<file path="config.mk">
export PLATFORM = ihp-sg13g2
export DESIGN_NAME = neighbor_counter_flat
export DESIGN_NICKNAME = d
export VERILOG_FILES = /design/src/rtl/board_pkg.sv /design/src/rtl/neighbor_counter_if.sv /design/src/rtl/neighbor_offset_decoder.sv /design/src/rtl/neighbor_counter.sv /design/src/flat_wrapper.sv
export SDC_FILE = /design/constraint.sdc
export NUM_CORES = 1
export LEC_CHECK = 0
export ABC_AREA = 1
export BUFFER_PORTS_ARGS = -buffer_cell sg13g2_buf_2
export CAP_MARGIN = 20
export CORE_UTILIZATION = 57
export CTS_CLUSTER_SIZE = 4
export DETAILED_ROUTE_END_ITERATION = 8
export PLACE_DENSITY = 0.86
export SLEW_MARGIN = 20
export SYNTH_ARGS = -nofsm -noshare
export SYNTH_HDL_FRONTEND = slang
export SYNTH_SLANG_ARGS = --single-unit
</file>
<file path="constraint.sdc">
create_clock -name clk -period 1.7 [get_ports clk]
set_input_delay 0.34 -clock clk [delete_from_list [all_inputs] [get_ports clk]]
set_output_delay 0.34 -clock clk [all_outputs]
set_load 0.02 [all_outputs]
</file>
<file path="src/rtl/board_pkg.sv">
// Shared definitions for the board-processing stages: state encodings,
// count-board value constants and coordinate width helpers.
package board_pkg;

  typedef enum logic [3:0] {
    ST_INIT  = 4'b0001,
    ST_SCAN  = 4'b0010,
    ST_WRITE = 4'b0100,
    ST_DONE  = 4'b1000
  } state_e;

  localparam int COUNT_WIDTH = 4;
  localparam logic [COUNT_WIDTH-1:0] MINE_MARKER = 4'd9;

  localparam int K_WIDTH = 4;
  localparam logic [K_WIDTH-1:0] K_CENTRE = 4'd4;
  localparam logic [K_WIDTH-1:0] K_LAST   = 4'd8;

  // A single-column or single-row board still needs a one-bit coordinate.
  function automatic int coord_width(input int n);
    return (n > 1) ? $clog2(n) : 1;
  endfunction

endpackage

</file>
<file path="src/rtl/neighbor_counter_if.sv">
// Handshake, mine-board read and count-board write signals of the neighbour counter.
interface neighbor_counter_if
  import board_pkg::*;
#(
  parameter int XW = 3,
  parameter int YW = 3
);
  logic                   start;
  logic                   ack;
  logic [XW-1:0]          x;
  logic [YW-1:0]          y;
  logic                   mineBoardReadValue;
  logic                   countWriteEn;
  logic [XW-1:0]          countX;
  logic [YW-1:0]          countY;
  logic [COUNT_WIDTH-1:0] countValue;
  logic                   done;

  modport master (
    output start, ack, mineBoardReadValue,
    input  x, y, countWriteEn, countX, countY, countValue, done
  );

  modport slave (
    input  start, ack, mineBoardReadValue,
    output x, y, countWriteEn, countX, countY, countValue, done
  );
endinterface

</file>
<file path="src/rtl/neighbor_offset_decoder.sv">
// Maps scan offset k (0..8, row-major 3x3 window) around cell (cx,cy) to a
// mine-board read address; off-board offsets keep the cell's own address.
module neighbor_offset_decoder
  import board_pkg::*;
#(
  parameter int boardWidth  = 8,
  parameter int boardHeight = 8,
  localparam int XW = coord_width(boardWidth),
  localparam int YW = coord_width(boardHeight)
) (
  input  logic [K_WIDTH-1:0] k_i,
  input  logic [XW-1:0]      cx_i,
  input  logic [YW-1:0]      cy_i,
  output logic [XW-1:0]      x_o,
  output logic [YW-1:0]      y_o,
  output logic               in_bounds_o,
  output logic               is_centre_o
);
  // 2'd0 = -1, 2'd1 = 0, 2'd2 = +1
  logic [1:0] col_sel, row_sel;
  logic       k_valid;
  logic       col_lo, col_hi, row_lo, row_hi;

  always_comb begin
    col_sel = 2'd1;
    row_sel = 2'd1;
    k_valid = 1'b1;
    case (k_i)
      4'd0:    begin row_sel = 2'd0; col_sel = 2'd0; end
      4'd1:    begin row_sel = 2'd0; col_sel = 2'd1; end
      4'd2:    begin row_sel = 2'd0; col_sel = 2'd2; end
      4'd3:    begin row_sel = 2'd1; col_sel = 2'd0; end
      4'd4:    begin row_sel = 2'd1; col_sel = 2'd1; end
      4'd5:    begin row_sel = 2'd1; col_sel = 2'd2; end
      4'd6:    begin row_sel = 2'd2; col_sel = 2'd0; end
      4'd7:    begin row_sel = 2'd2; col_sel = 2'd1; end
      4'd8:    begin row_sel = 2'd2; col_sel = 2'd2; end
      default: k_valid = 1'b0;
    endcase
  end

  assign col_lo = (col_sel == 2'd0) && (cx_i == {XW{1'b0}});
  assign col_hi = (col_sel == 2'd2) && (cx_i == XW'(boardWidth - 1));
  assign row_lo = (row_sel == 2'd0) && (cy_i == {YW{1'b0}});
  assign row_hi = (row_sel == 2'd2) && (cy_i == YW'(boardHeight - 1));

  assign in_bounds_o = k_valid && !(col_lo || col_hi || row_lo || row_hi);
  assign is_centre_o = (k_i == K_CENTRE);

  always_comb begin
    x_o = cx_i;
    y_o = cy_i;
    if (in_bounds_o) begin
      case (col_sel)
        2'd0:    x_o = cx_i - XW'(1);
        2'd2:    x_o = cx_i + XW'(1);
        default: x_o = cx_i;
      endcase
      case (row_sel)
        2'd0:    y_o = cy_i - YW'(1);
        2'd2:    y_o = cy_i + YW'(1);
        default: y_o = cy_i;
      endcase
    end else begin
      x_o = cx_i;
      y_o = cy_i;
    end
  end

endmodule

</file>
<file path="src/rtl/neighbor_counter.sv">
// Scans the mine board cell by cell (9 reads each) and writes each cell's
// neighbour-mine count to the count board. MINE_MARK_EN: mine cells write 9.
module neighbor_counter
  import board_pkg::*;
#(
  parameter int boardWidth  = 8,
  parameter int boardHeight = 8
) (
  input  logic              clk,
  input  logic              reset,
  neighbor_counter_if.slave bus
);
  localparam int XW = coord_width(boardWidth);
  localparam int YW = coord_width(boardHeight);

  state_e                 state_q, state_d;
  logic [XW-1:0]          cx_q, cx_d, count_x_q, count_x_d;
  logic [YW-1:0]          cy_q, cy_d, count_y_q, count_y_d;
  logic [K_WIDTH-1:0]     k_q, k_d;
  logic [COUNT_WIDTH-1:0] acc_q, acc_d, count_val_q, count_val_d;
  logic                   mine_flag_q, mine_flag_d;
  logic                   count_we_q, count_we_d;
  logic                   in_bounds, is_centre, last_col, last_row;
  logic [XW-1:0]          rd_x;
  logic [YW-1:0]          rd_y;

  neighbor_offset_decoder #(
    .boardWidth (boardWidth),
    .boardHeight(boardHeight)
  ) u_offset (
    .k_i        (k_q),
    .cx_i       (cx_q),
    .cy_i       (cy_q),
    .x_o        (rd_x),
    .y_o        (rd_y),
    .in_bounds_o(in_bounds),
    .is_centre_o(is_centre)
  );

  assign last_col = (cx_q == XW'(boardWidth - 1));
  assign last_row = (cy_q == YW'(boardHeight - 1));

  // State register
  always_ff @(posedge clk or negedge reset) begin
    if (!reset) state_q <= ST_INIT;
    else        state_q <= state_d;
  end

  // Next-state logic
  always_comb begin
    state_d = state_q;
    case (state_q)
      ST_INIT:  state_d = bus.start ? ST_SCAN : ST_INIT;
      ST_SCAN:  state_d = (k_q == K_LAST) ? ST_WRITE : ST_SCAN;
      ST_WRITE: state_d = (last_col && last_row) ? ST_DONE : ST_SCAN;
      ST_DONE:  state_d = bus.ack ? ST_INIT : ST_DONE;
      default:  state_d = ST_INIT;
    endcase
  end

  // Datapath next values: cell/offset counters, accumulator, write registers
  always_comb begin
    cx_d        = cx_q;
    cy_d        = cy_q;
    k_d         = k_q;
    acc_d       = acc_q;
    mine_flag_d = mine_flag_q;
    count_we_d  = 1'b0;
    count_x_d   = count_x_q;
    count_y_d   = count_y_q;
    count_val_d = count_val_q;
    case (state_q)
      ST_INIT: begin
        if (bus.start) begin
          cx_d        = '0;
          cy_d        = '0;
          k_d         = '0;
          acc_d       = '0;
          mine_flag_d = 1'b0;
        end else begin
          cx_d = cx_q;
        end
      end
      ST_SCAN: begin
        if (!is_centre && in_bounds && bus.mineBoardReadValue) acc_d = acc_q + 4'd1;
        else                                                   acc_d = acc_q;
        if (is_centre) mine_flag_d = bus.mineBoardReadValue;
        else           mine_flag_d = mine_flag_q;
        // acc_d already includes the k=8 read, so the write value is final here.
        if (k_q == K_LAST) begin
          count_we_d = 1'b1;
          count_x_d  = cx_q;
          count_y_d  = cy_q;
`ifdef MINE_MARK_EN
          count_val_d = mine_flag_q ? MINE_MARKER : acc_d;
`else
          count_val_d = acc_d;
`endif
        end else begin
          k_d = k_q + 4'd1;
        end
      end
      ST_WRITE: begin
        acc_d       = '0;
        k_d         = '0;
        mine_flag_d = 1'b0;
        if (last_col) begin
          cx_d = '0;
          cy_d = cy_q + YW'(1);
        end else begin
          cx_d = cx_q + XW'(1);
        end
      end
      ST_DONE: cx_d = cx_q;
      default: cx_d = cx_q;
    endcase
  end

  // Datapath registers
  always_ff @(posedge clk or negedge reset) begin
    if (!reset) begin
      cx_q        <= '0;
      cy_q        <= '0;
      k_q         <= '0;
      acc_q       <= '0;
      mine_flag_q <= 1'b0;
      count_we_q  <= 1'b0;
      count_x_q   <= '0;
      count_y_q   <= '0;
      count_val_q <= '0;
    end else begin
      cx_q        <= cx_d;
      cy_q        <= cy_d;
      k_q         <= k_d;
      acc_q       <= acc_d;
      mine_flag_q <= mine_flag_d;
      count_we_q  <= count_we_d;
      count_x_q   <= count_x_d;
      count_y_q   <= count_y_d;
      count_val_q <= count_val_d;
    end
  end

  // Output logic
  always_comb begin
    bus.done = 1'b0;
    case (state_q)
      ST_DONE: bus.done = 1'b1;
      default: bus.done = 1'b0;
    endcase
  end

  assign bus.x            = rd_x;
  assign bus.y            = rd_y;
  assign bus.countWriteEn = count_we_q;
  assign bus.countX       = count_x_q;
  assign bus.countY       = count_y_q;
  assign bus.countValue   = count_val_q;

endmodule

</file>
<file path="src/flat_wrapper.sv">
// flat-port wrapper written by rule: the top's interface ports become plain ports
module neighbor_counter_flat import board_pkg::*;
#(
  parameter int boardWidth  = 8,
  parameter int boardHeight = 8
)
  (clk, reset, bus_start, bus_ack, bus_mineBoardReadValue, bus_x, bus_y, bus_countWriteEn, bus_countX, bus_countY, bus_countValue, bus_done);
  neighbor_counter_if #(.XW(3), .YW(3)) bus_i ();
  input  logic clk;
  input  logic reset;
  input wire logic [$bits(bus_i.start)-1:0] bus_start;
  input wire logic [$bits(bus_i.ack)-1:0] bus_ack;
  input wire logic [$bits(bus_i.mineBoardReadValue)-1:0] bus_mineBoardReadValue;
  output wire logic [$bits(bus_i.x)-1:0] bus_x;
  output wire logic [$bits(bus_i.y)-1:0] bus_y;
  output wire logic [$bits(bus_i.countWriteEn)-1:0] bus_countWriteEn;
  output wire logic [$bits(bus_i.countX)-1:0] bus_countX;
  output wire logic [$bits(bus_i.countY)-1:0] bus_countY;
  output wire logic [$bits(bus_i.countValue)-1:0] bus_countValue;
  output wire logic [$bits(bus_i.done)-1:0] bus_done;
  assign bus_i.start = bus_start;
  assign bus_i.ack = bus_ack;
  assign bus_i.mineBoardReadValue = bus_mineBoardReadValue;
  assign bus_x = bus_i.x;
  assign bus_y = bus_i.y;
  assign bus_countWriteEn = bus_i.countWriteEn;
  assign bus_countX = bus_i.countX;
  assign bus_countY = bus_i.countY;
  assign bus_countValue = bus_i.countValue;
  assign bus_done = bus_i.done;
  neighbor_counter #(.boardWidth(boardWidth), .boardHeight(boardHeight)) u_core (.clk(clk), .reset(reset), .bus(bus_i));
endmodule
</file>
==> impl_metrics.ini, run 1 <==
[run_status]
outcome = finished clean

[sta]
fin_crit_sh_pct = 97.4
fin_setup_tns_ns = 0
clock.fmax_mhz = 604
finalClockSkew_ns = 0.00854
relSlewSlack_pct = 88.8
setup_viol = 0
finalHoldViolCount = 0
slew_viol_final = 0
period_needed_ns = 1.66
drv_fanout = 0
rsz0062_at_grt = yes
worst_pin_slew_ns = 0.281

[worst_hold_path]
hold_class = register to register

[power_and_ir_drop]
p_leak_nw = 114
p_per_area_nw_per_um2 = 529
ir_drop_mv = 4.81
total_power_mw = 1.69

[logic_synthesis]
synth_seq_cells = 28
yosysMostFrequentCell = nand2_1
synth_nets = 203
ys_warn_count = 1
synthFlopType = dfrbpq_1
syn_area_per_cell_um2 = 14.1
synth_top_area_cell = dfrbpq_1
synthCells = 198
synth_top_area_share_pct = 49.3
synth_common_cells = 46 x nand2_1, 28 x dfrbpq_1, 26 x inv_1, 22 x nor2_1, 22 x o21ai_1
synth_cell_types = 21
netlist_top_cells_area = dfrbpq_1 49%, nand2_1 12%, o21ai_1 7.2%
synthesis.area_um2 = 2780
yosysSeqAreaShare_pct = 49.3

[floorplanning]
start_util_pct = 58.8
dieArea_um2 = 11000
die_h_um = 105
tap_cells = 0
die_w_um = 105
std_cell_rows = 18
ioPinCount = 23
core_um2 = 4740

[clock_tree]
clock-sinks = 28
ctsHtreeMaxLevel = 2
path_clk_slew_ns = 0.05
root_buffer = buf_4
cts_buffer_depth = 2
cts_inserted_buffers = 5
cts_tree = done
clk-insertion-delay-late_ns = 0.19

[worst_setup_path]
path_class = register to output port
crit_fanout = 4
cp.arrival_ns = 1.32
startpoint_type = register
worstPathRequired_ns = 1.36
crit_path_end_kind = output port

[routing]
antenna_left = 0
drc = 0
drt-total-wl_um = 4710
drtPass1Iterations = 4
vias_per_cell = 5.80
drt_iter0_markers = 93
via_count = 1380
wl_per_cell_um = 19.8

[run]
drv_cap = 0

[place]
gp_congestion = 0.506
dp_hpwl_um = 3700
dp_cells = 225
io_buffers = 22
dpl_cell_area_um2 = 3020

[layout]
n_antenna_cell = 0
drive_gt1_share_pct = 20.6
finalCoreUtilization_pct = 67.3
layout.nets = 245
syn_to_final_growth_pct = 14.5
fin_area_um2 = 3190
final_cell_count_no_fill = 238

[global_route]
gr-total-overflow = 0
grt_pass1_wl_um = 7740
antenna_found_initial = 0
grt_pass1_vias = 1331
grt_max_degree = 9
grt_usage_pct = 6.23
==> cell families after synthesis <==
group,count (synthesis),synth area share (%)
simple gates,95,27.6
compound gates,36,11.7
buf+inv,30,6.58
flops,28,49.3
xor+xnor,8,4.17
mux,1,0.652
==> worst max-delay path, cell delays in order, from the launching register on <==
cell      delay [ns]
dfrbpq_2        0.21
inv_4           0.03
nor2_2          0.04
buf_1           0.07
nand2_2         0.03
nand3_1         0.11
nand2_1         0.07
nand2_2         0.06
nor2_2          0.09
o21ai_1         0.12
o21ai_1         0.12
nand2_1         0.07
buf_2           0.10
==> flip-flops by register name, summed over array words and instances (netlist names) <==
signal / count
u_core.cy_q: 3
u_core.bus.countY: 3
u_core.k_q: 4
u_core.bus.countWriteEn: 1
u_core.cx_q: 3
u_core.bus.countX: 3
u_core.state_q: 3
u_core.acc_q: 4
u_core.bus.countValue: 4
==> metal layers <==
layer	routed length [um]	up-vias	part of all wire, %	GRT usage (%)
Metal1	-	734	-	-
Metal2	2500	593	53	15.9
Metal3	2000	51	42	9.79
Metal4	202	2	4.3	0
Metal5	12	-	0.25	0
==> cell type report <==
| type | instances | area [um^2] |
|---|---|---|
| clock buffer | 5 | 72.6 |
| fill | 225 | 1550 |
| inverter | 29 | 174 |
| multi-input combinational | 140 | 1260 |
| sequential | 28 | 1380 |
| timing repair buffer | 36 | 301 |
==> final timing paths <==
| path | start | end | slack (ns) | depth (start not counted) |
|---|---|---|---|---|
| setup / recovery | u_core.k_q[2] | bus_x[2] | 0.04 | 12 |
| hold / removal | u_core.bus.countValue[2] | u_core.bus.countValue[2] | 0.30 | 2 |
| setup reg to reg | u_core.k_q[2] | u_core.bus.countValue[3] | 0.25 | 15 |
| hold reg to reg | u_core.bus.countValue[2] | u_core.bus.countValue[2] | 0.30 | 2 |
| max in group asynchronous | reset | u_core.k_q[2] | 1.01 | 2 |
| min in group asynchronous | reset | u_core.acc_q[3] | 0.37 | 1 |
==> cells in the final DEF (no fill, tap or decap), types with 6 or more instances in the layout <==
master,instances
buf_1,14
inv_1,26
xnor2_1,7
nand3_1,6
a21oi_1,13
nand2_1,43
o21ai_1,22
buf_2,22
nor2_1,20
dfrbpq_1,24
nor2_2,6
==> per-stage QoR <==
step	setup slack [ns]	hold WS [ns]
floorplan	0.269	0.277
global placement	0.162	0.277
detailed placement	0.108	0.286
CTS	0.00441	0.301
global route	-0.0678	0.323
finish	0.0442	0.297
==> power breakdown <==
group / total [mW] / internal, mW / switching (mW)
Sequential: 1.03 / 0.980 / 0.0471
Combinational: 0.422 / 0.152 / 0.271
Clock: 0.237 / 0.109 / 0.129
Total: 1.69 / 1.24 / 0.446
==> timing repair <==
item,4_1_cts,5_1_grt
pin swaps,2,10
hold buffers,0,0
setup buffers,3,5
gates resized for setup,1,10
gates cloned,0,0
setup endpoints to repair,6,6
Note: power is estimated with default switching activity, not from simulation.
==> inputs of run 2 (changes only) <==
--- a/config.mk
+++ b/config.mk
@@ -8,10 +8,10 @@
 export ABC_AREA = 1
 export BUFFER_PORTS_ARGS = -buffer_cell sg13g2_buf_2
 export CAP_MARGIN = 20
-export CORE_UTILIZATION = 57
+export CORE_UTILIZATION = 51
 export CTS_CLUSTER_SIZE = 4
 export DETAILED_ROUTE_END_ITERATION = 8
-export PLACE_DENSITY = 0.86
+export PLACE_DENSITY = 0.82
 export SLEW_MARGIN = 20
 export SYNTH_ARGS = -nofsm -noshare
 export SYNTH_HDL_FRONTEND = slang
==> constraint.sdc (replaced) <==
create_clock -name clk -period 1.4 [get_ports clk]
set_input_delay 0.28 -clock clk [delete_from_list [all_inputs] [get_ports clk]]
set_output_delay 0.28 -clock clk [all_outputs]
set_load 0.02 [all_outputs]
==> run 2 against run 1 <==
Against the previous run:
- the flow now finishes with violations (negative setup slack)
- first-iteration DRC count up 40%
- routed wire length up 16%
- worst hold slack worse by 0.0072 ns
- combinational power up 71%
- critical path depth up 6
- cell area up 8.4%
- via count up 7.5%
- core utilization down 1.8 points
- critical path type is now register to register
- largest power group unchanged
- highest routed layer is now Metal4
==> impl_metrics.ini, run 2 (synthesis results as in run 1) <==
[run_status]
outcome = complete, but fails checks
violations = negative setup slack

[place]
pre_cts_ws_ns = -0.0379
dp_hpwl_um = 3950
gp_congestion = 0.487
io_buffers = 22
dp_cells = 240

[sta]
finalHoldViolCount = 0
fin_crit_sh_pct = 113
slew_viol_final = 0
clock.fmax_mhz = 634
rsz0062_at_grt = yes
setup_viol = 9
period_needed_ns = 1.58
finalClockSkew_ns = 0.00722
drv_fanout = 0
relSlewSlack_pct = 89.6
finalWorstSetupSlack_ns = -0.178
worst_pin_slew_ns = 0.261

[routing]
drc = 0
drtPass1Iterations = 4
antenna_left = 0
drt-total-wl_um = 5450
via_count = 1484
vias_per_cell = 5.46
drt_iter0_markers = 130
wl_per_cell_um = 20.1

[layout]
syn_to_final_growth_pct = 24.1
drive_gt1_share_pct = 20.6
n_antenna_cell = 0
fillCellCount = 263
final_common_cell = buf_1
final_cell_count_no_fill = 272
layout_common_cells = 47 x buf_1, 40 x nand2_1, 25 x inv_1, 23 x buf_2, 23 x dfrbpq_1
layout.nets = 279

[worst_setup_path]
worstPathRequired_ns = 1.48
path_class = register to register
crit_fanout = 5
crit_path_end_kind = register
cp.arrival_ns = 1.66
startpoint_type = register

[global_route]
grt_max_degree = 9
antenna_found_initial = 0
grt_usage_pct = 6.22
grt_pass1_vias = 1403
grt_pass1_wl_um = 8390
gr-total-overflow = 0

[clock_tree]
ctsHtreeMaxLevel = 2
root_buffer = buf_4
clock-sinks = 28
cts_buffer_depth = 2
cts_inserted_buffers = 5
postCtsHoldBufs = 0
path_clk_slew_ns = 0.05
cts_tree = done
clk-insertion-delay-late_ns = 0.20

[floorplanning]
dieArea_um2 = 11900
die_w_um = 109
tap_cells = 0
die_h_um = 109
std_cell_rows = 19
start_util_pct = 52.8
ioPinCount = 23
core_um2 = 5270

[worst_hold_path]
hold_class = register to register

[power_and_ir_drop]
p_per_area_nw_per_um2 = 655
total_power_mw = 2.26
p_leak_nw = 134
ir_drop_mv = 6.82

[run]
drv_cap = 0
-- run 2: cell types whose count changed in the layout (fill, tap and decap cells not counted) --
cell,previous run,this run
inv_2,0,1
nand2_2,5,8
nor2_1,20,19
dfrbpq_2,4,5
buf_1,14,47
dfrbpq_1,24,23
nand2_1,43,40
buf_2,22,23
nor2_2,6,7
inv_1,26,25
-- run 2: repair_timing --
| item | in CTS | in global routing |
|---|---|---|
| setup endpoints to repair | 8 | 15 |
| setup buffers | 6 | 23 |
| pin swaps | 9 | 9 |
| endpoints found under the hold margin | 0 | 0 |
| gates resized for setup | 8 | 10 |
-- run 2: per-stage QoR --
step / util [%] / instance area (um^2) / hold slack [ns] / TNS [ns]
floorplan: - / 2780 / 0.277 / 0
global placement: 59.3 / 3130 / 0.279 / -0.0108
detailed placement: 59.3 / 3130 / 0.283 / -0.0379
CTS: 61.6 / 3250 / 0.293 / -0.642
global route: 65.5 / 3450 / 0.304 / -2.33
finish: 65.5 / 3450 / 0.290 / -0.997
-- run 2: path summary, 6_finish.rpt --
kind | depth (start not counted) | slack, ns | end | startpoint
max | 18 | -0.18 | u_core.k_q[1] | u_core.k_q[1]
min | 2 | 0.29 | u_core.bus.countValue[2] | u_core.bus.countValue[2]
min reg2reg | 2 | 0.29 | u_core.bus.countValue[2] | u_core.bus.countValue[2]
min in group asynchronous | 1 | 0.31 | u_core.bus.countX[1] | reset
max reg2reg | 18 | -0.18 | u_core.k_q[1] | u_core.k_q[1]
max in group asynchronous | 2 | 0.80 | u_core.bus.countY[1] | reset
-- run 2: layout make-up --
cell class              instances  area, um^2  area share [%]
repair buffers                 70         550            15.9
flip-flops and latches         28        1380            40.0
multi-input cells             140        1270            36.9
inverters                      29         176            5.10
clock buffers                   5        72.6            2.10
-- run 2: power by group --
part | total (mW) | internal, mW | switching (mW)
Combinational | 0.721 | 0.312 | 0.409
Sequential | 1.25 | 1.19 | 0.0620
Clock | 0.290 | 0.132 | 0.158
-- run 2: worst max-delay path, cell delays in order (launching register included) --
cell	delay (ns)
dfrbpq_2	0.24
xnor2_1	0.12
buf_1	0.09
buf_1	0.07
buf_1	0.06
buf_1	0.06
buf_1	0.06
buf_1	0.07
buf_1	0.07
buf_1	0.07
buf_1	0.07
buf_1	0.06
buf_1	0.06
buf_1	0.06
buf_1	0.06
buf_1	0.06
buf_1	0.07
nand2b_1	0.07
o21ai_1	0.05
-- run 2: per-layer routing --
metal	up-vias	wire, um	track usage (%)
Metal5	-	0	0
Metal4	0	255	0
Metal3	44	2210	9.13
Metal2	634	2990	16.8
Metal1	806	-	-
==> inputs of run 3 (changes only) <==
--- a/config.mk
+++ b/config.mk
@@ -11,6 +11,8 @@
 export CORE_UTILIZATION = 51
 export CTS_CLUSTER_SIZE = 4
 export DETAILED_ROUTE_END_ITERATION = 8
+export GPL_TIMING_DRIVEN = 0
+export MAX_ROUTING_LAYER = Metal4
 export PLACE_DENSITY = 0.82
 export SLEW_MARGIN = 20
 export SYNTH_ARGS = -nofsm -noshare
==> run 3 against run 2 <==
Against the previous run:
- the run still ends with negative setup slack unresolved
- critical path depth decreased by 8
- global-route usage increased by 3.3 points
- worst setup slack got worse by 0.021 ns
- largest cell class unchanged
- highest routed layer unchanged
==> impl_metrics.ini, run 3 (synthesis results as in run 1) <==
[routing]
drt-total-wl_um = 5570
via_count = 1477
drt_iter0_markers = 67
vias_per_cell = 5.77
wl_per_cell_um = 21.8
drtPass1Iterations = 4
drc = 0
antenna_left = 0

[sta]
period_needed_ns = 1.60
finalWorstSetupSlack_ns = -0.198
clock.fmax_mhz = 626
relSlewSlack_pct = 90.1
fin_crit_sh_pct = 114
holdWs_ns = 0.287
rsz0062_at_grt = yes
worst_pin_slew_ns = 0.247
setup_viol = 12
finalClockSkew_ns = 0.00478
finalHoldViolCount = 0
drv_fanout = 0
slew_viol_final = 0

[layout]
n_antenna_cell = 0
final_common_cell = nand2_1
layout.nets = 263
drive_gt1_share_pct = 26.2
finalCoreUtilization_pct = 64.3
fin_area_um2 = 3390
layout_common_cells = 39 x nand2_1, 29 x buf_2, 24 x dfrbpq_1, 23 x inv_1, 23 x buf_1
fillCellCount = 284
syn_to_final_growth_pct = 21.8

[global_route]
grt_pass1_vias = 1446
grt_max_degree = 9
gr-total-overflow = 0
grt_pass1_wl_um = 8990
grt_usage_pct = 9.49
antenna_found_initial = 0

[worst_setup_path]
cp_top_family = simple AND/OR/NAND/NOR gates
rr_endpoint = u_core.acc_q[3]
startpoint_type = register
crit_buf_inv = 2
cp-endpoint = bus_y[0]
worstPathRequired_ns = 1.12
max_stage_delay_ns = 0.24
crit_path_end_kind = output port
crit_cells = 10
cp.arrival_ns = 1.32
slowest_stage = dfrbpq_2
reg2reg_slack_ns = -0.06
r2r_start = u_core.k_q[1]
path_class = register to output port
r2r_cells = 13
crit_chain = nor2_2 -> nand2_2 -> nand3_1 -> nand2_1 -> nand2_2 -> nor2_2 -> inv_2 -> a21oi_2 -> xnor2_1 -> buf_2
crit_fanout = 5
cp-startpoint = u_core.k_q[1]

[power_and_ir_drop]
p_per_area_nw_per_um2 = 641
p_seq_share_pct = 57.6
swShare_pct = 27.7
comb_power_share_pct = 28.6
ir_drop_mv = 4.42
total_power_mw = 2.17
p_int_mw = 1.57
p_leak_nw = 135
clockPowerShare_pct = 13.8
p_switching_mw = 0.601

[worst_hold_path]
hold-path-cell-count = 3
hold_class = input port to register

[clock_tree]
cts_tree = done
path_clk_slew_ns = 0.05
ctsHtreeMaxLevel = 2
cts_inserted_buffers = 5
clock-sinks = 28
clk-insertion-delay-late_ns = 0.20
postCtsHoldBufs = 0
cts_buffer_depth = 2
root_buffer = buf_4

[run]
drv_cap = 0

[place]
dpl_cell_area_um2 = 3030
dp_hpwl_um = 3930
gp_congestion = 0.608
pre_cts_ws_ns = -0.200
io_buffers = 22

[floorplanning]
core_um2 = 5270
start_util_pct = 52.8
ioPinCount = 23
dieArea_um2 = 11900
std_cell_rows = 19
die_h_um = 109
die_w_um = 109
tap_cells = 0

[run_status]
outcome = complete, but fails checks
violations = negative setup slack
run 3: cell count changes in the layout (fill, tap and decap cells not counted), moves of 2 or more:
cell   before  now
buf_1      47   23
inv_2       1    3
buf_2      23   29
buf_8       0    2
inv_1      25   23
run 3: layer usage:
| metal | up-vias | wire [um] | global-route usage, % |
|---|---|---|---|
| Metal4 | 0 | 285 | 0.364 |
| Metal2 | 652 | 3020 | 18.4 |
| Metal5 | - | 0 | - |
| Metal3 | 51 | 2270 | 9.67 |
| Metal1 | 774 | - | - |
run 3: worst min path at each step:
stage,from,endpoint,slack [ns]
6_report,bus_ack,u_core.state_q[3],0.29
2_1_floorplan,u_core.cy_q[2],u_core.cy_q[2],0.28
3_3_place_gp,u_core.bus.countValue[1],u_core.bus.countValue[1],0.28
3_5_place_dp,u_core.bus.countValue[1],u_core.bus.countValue[1],0.28
4_1_cts,bus_ack,u_core.state_q[3],0.29
5_1_grt,bus_ack,u_core.state_q[0],0.29
run 3: area by class of cell:
class	instances	area (um^2)	area share (%)
Sequential cell	28	1380	40.7
Buffer	1	9.07	0.268
Multi-Input combinational cell	140	1280	37.8
Clock buffer	5	72.6	2.14
Inverter	29	180	5.30
Timing Repair Buffer	53	468	13.8
run 3: what timing repair did:
item / 4_1_cts / 5_1_grt
endpoints found under the hold margin: 0 / 0
pin swaps: 11 / 16
setup buffers: 24 / 8
resized for setup: 14 / 14
endpoints found under the setup margin: 18 / 22
run 3: stage by stage:
stage               std cells  TNS (ns)
finish                    256     -1.27
global route              256     -2.69
CTS                       255    -0.874
detailed placement        227     -1.35
global placement          220    -0.922
floorplan                 198         0
run 3: tightest hold or removal path, delay by kind of cell:
| family | cells | cell delay (ns) |
|---|---|---|
| and+or+nand+nor | 1 | 0.08 |
| buffers and inverters | 1 | 0.05 |
| AOI/OAI and AO/OA | 1 | 0.05 |
run 3: power by group through the flow:
| stage | registers [mW] | logic, mW | clock network, mW |
|---|---|---|---|
| after floorplan | 1.26 | 0.325 | 0 |
| after global placement | 1.26 | 0.451 | 0 |
| after detailed placement | 1.26 | 0.474 | 0 |
| after CTS | 1.25 | 0.574 | 0.302 |
| after global routing | 1.26 | 0.696 | 0.333 |
| final | 1.25 | 0.622 | 0.299 |
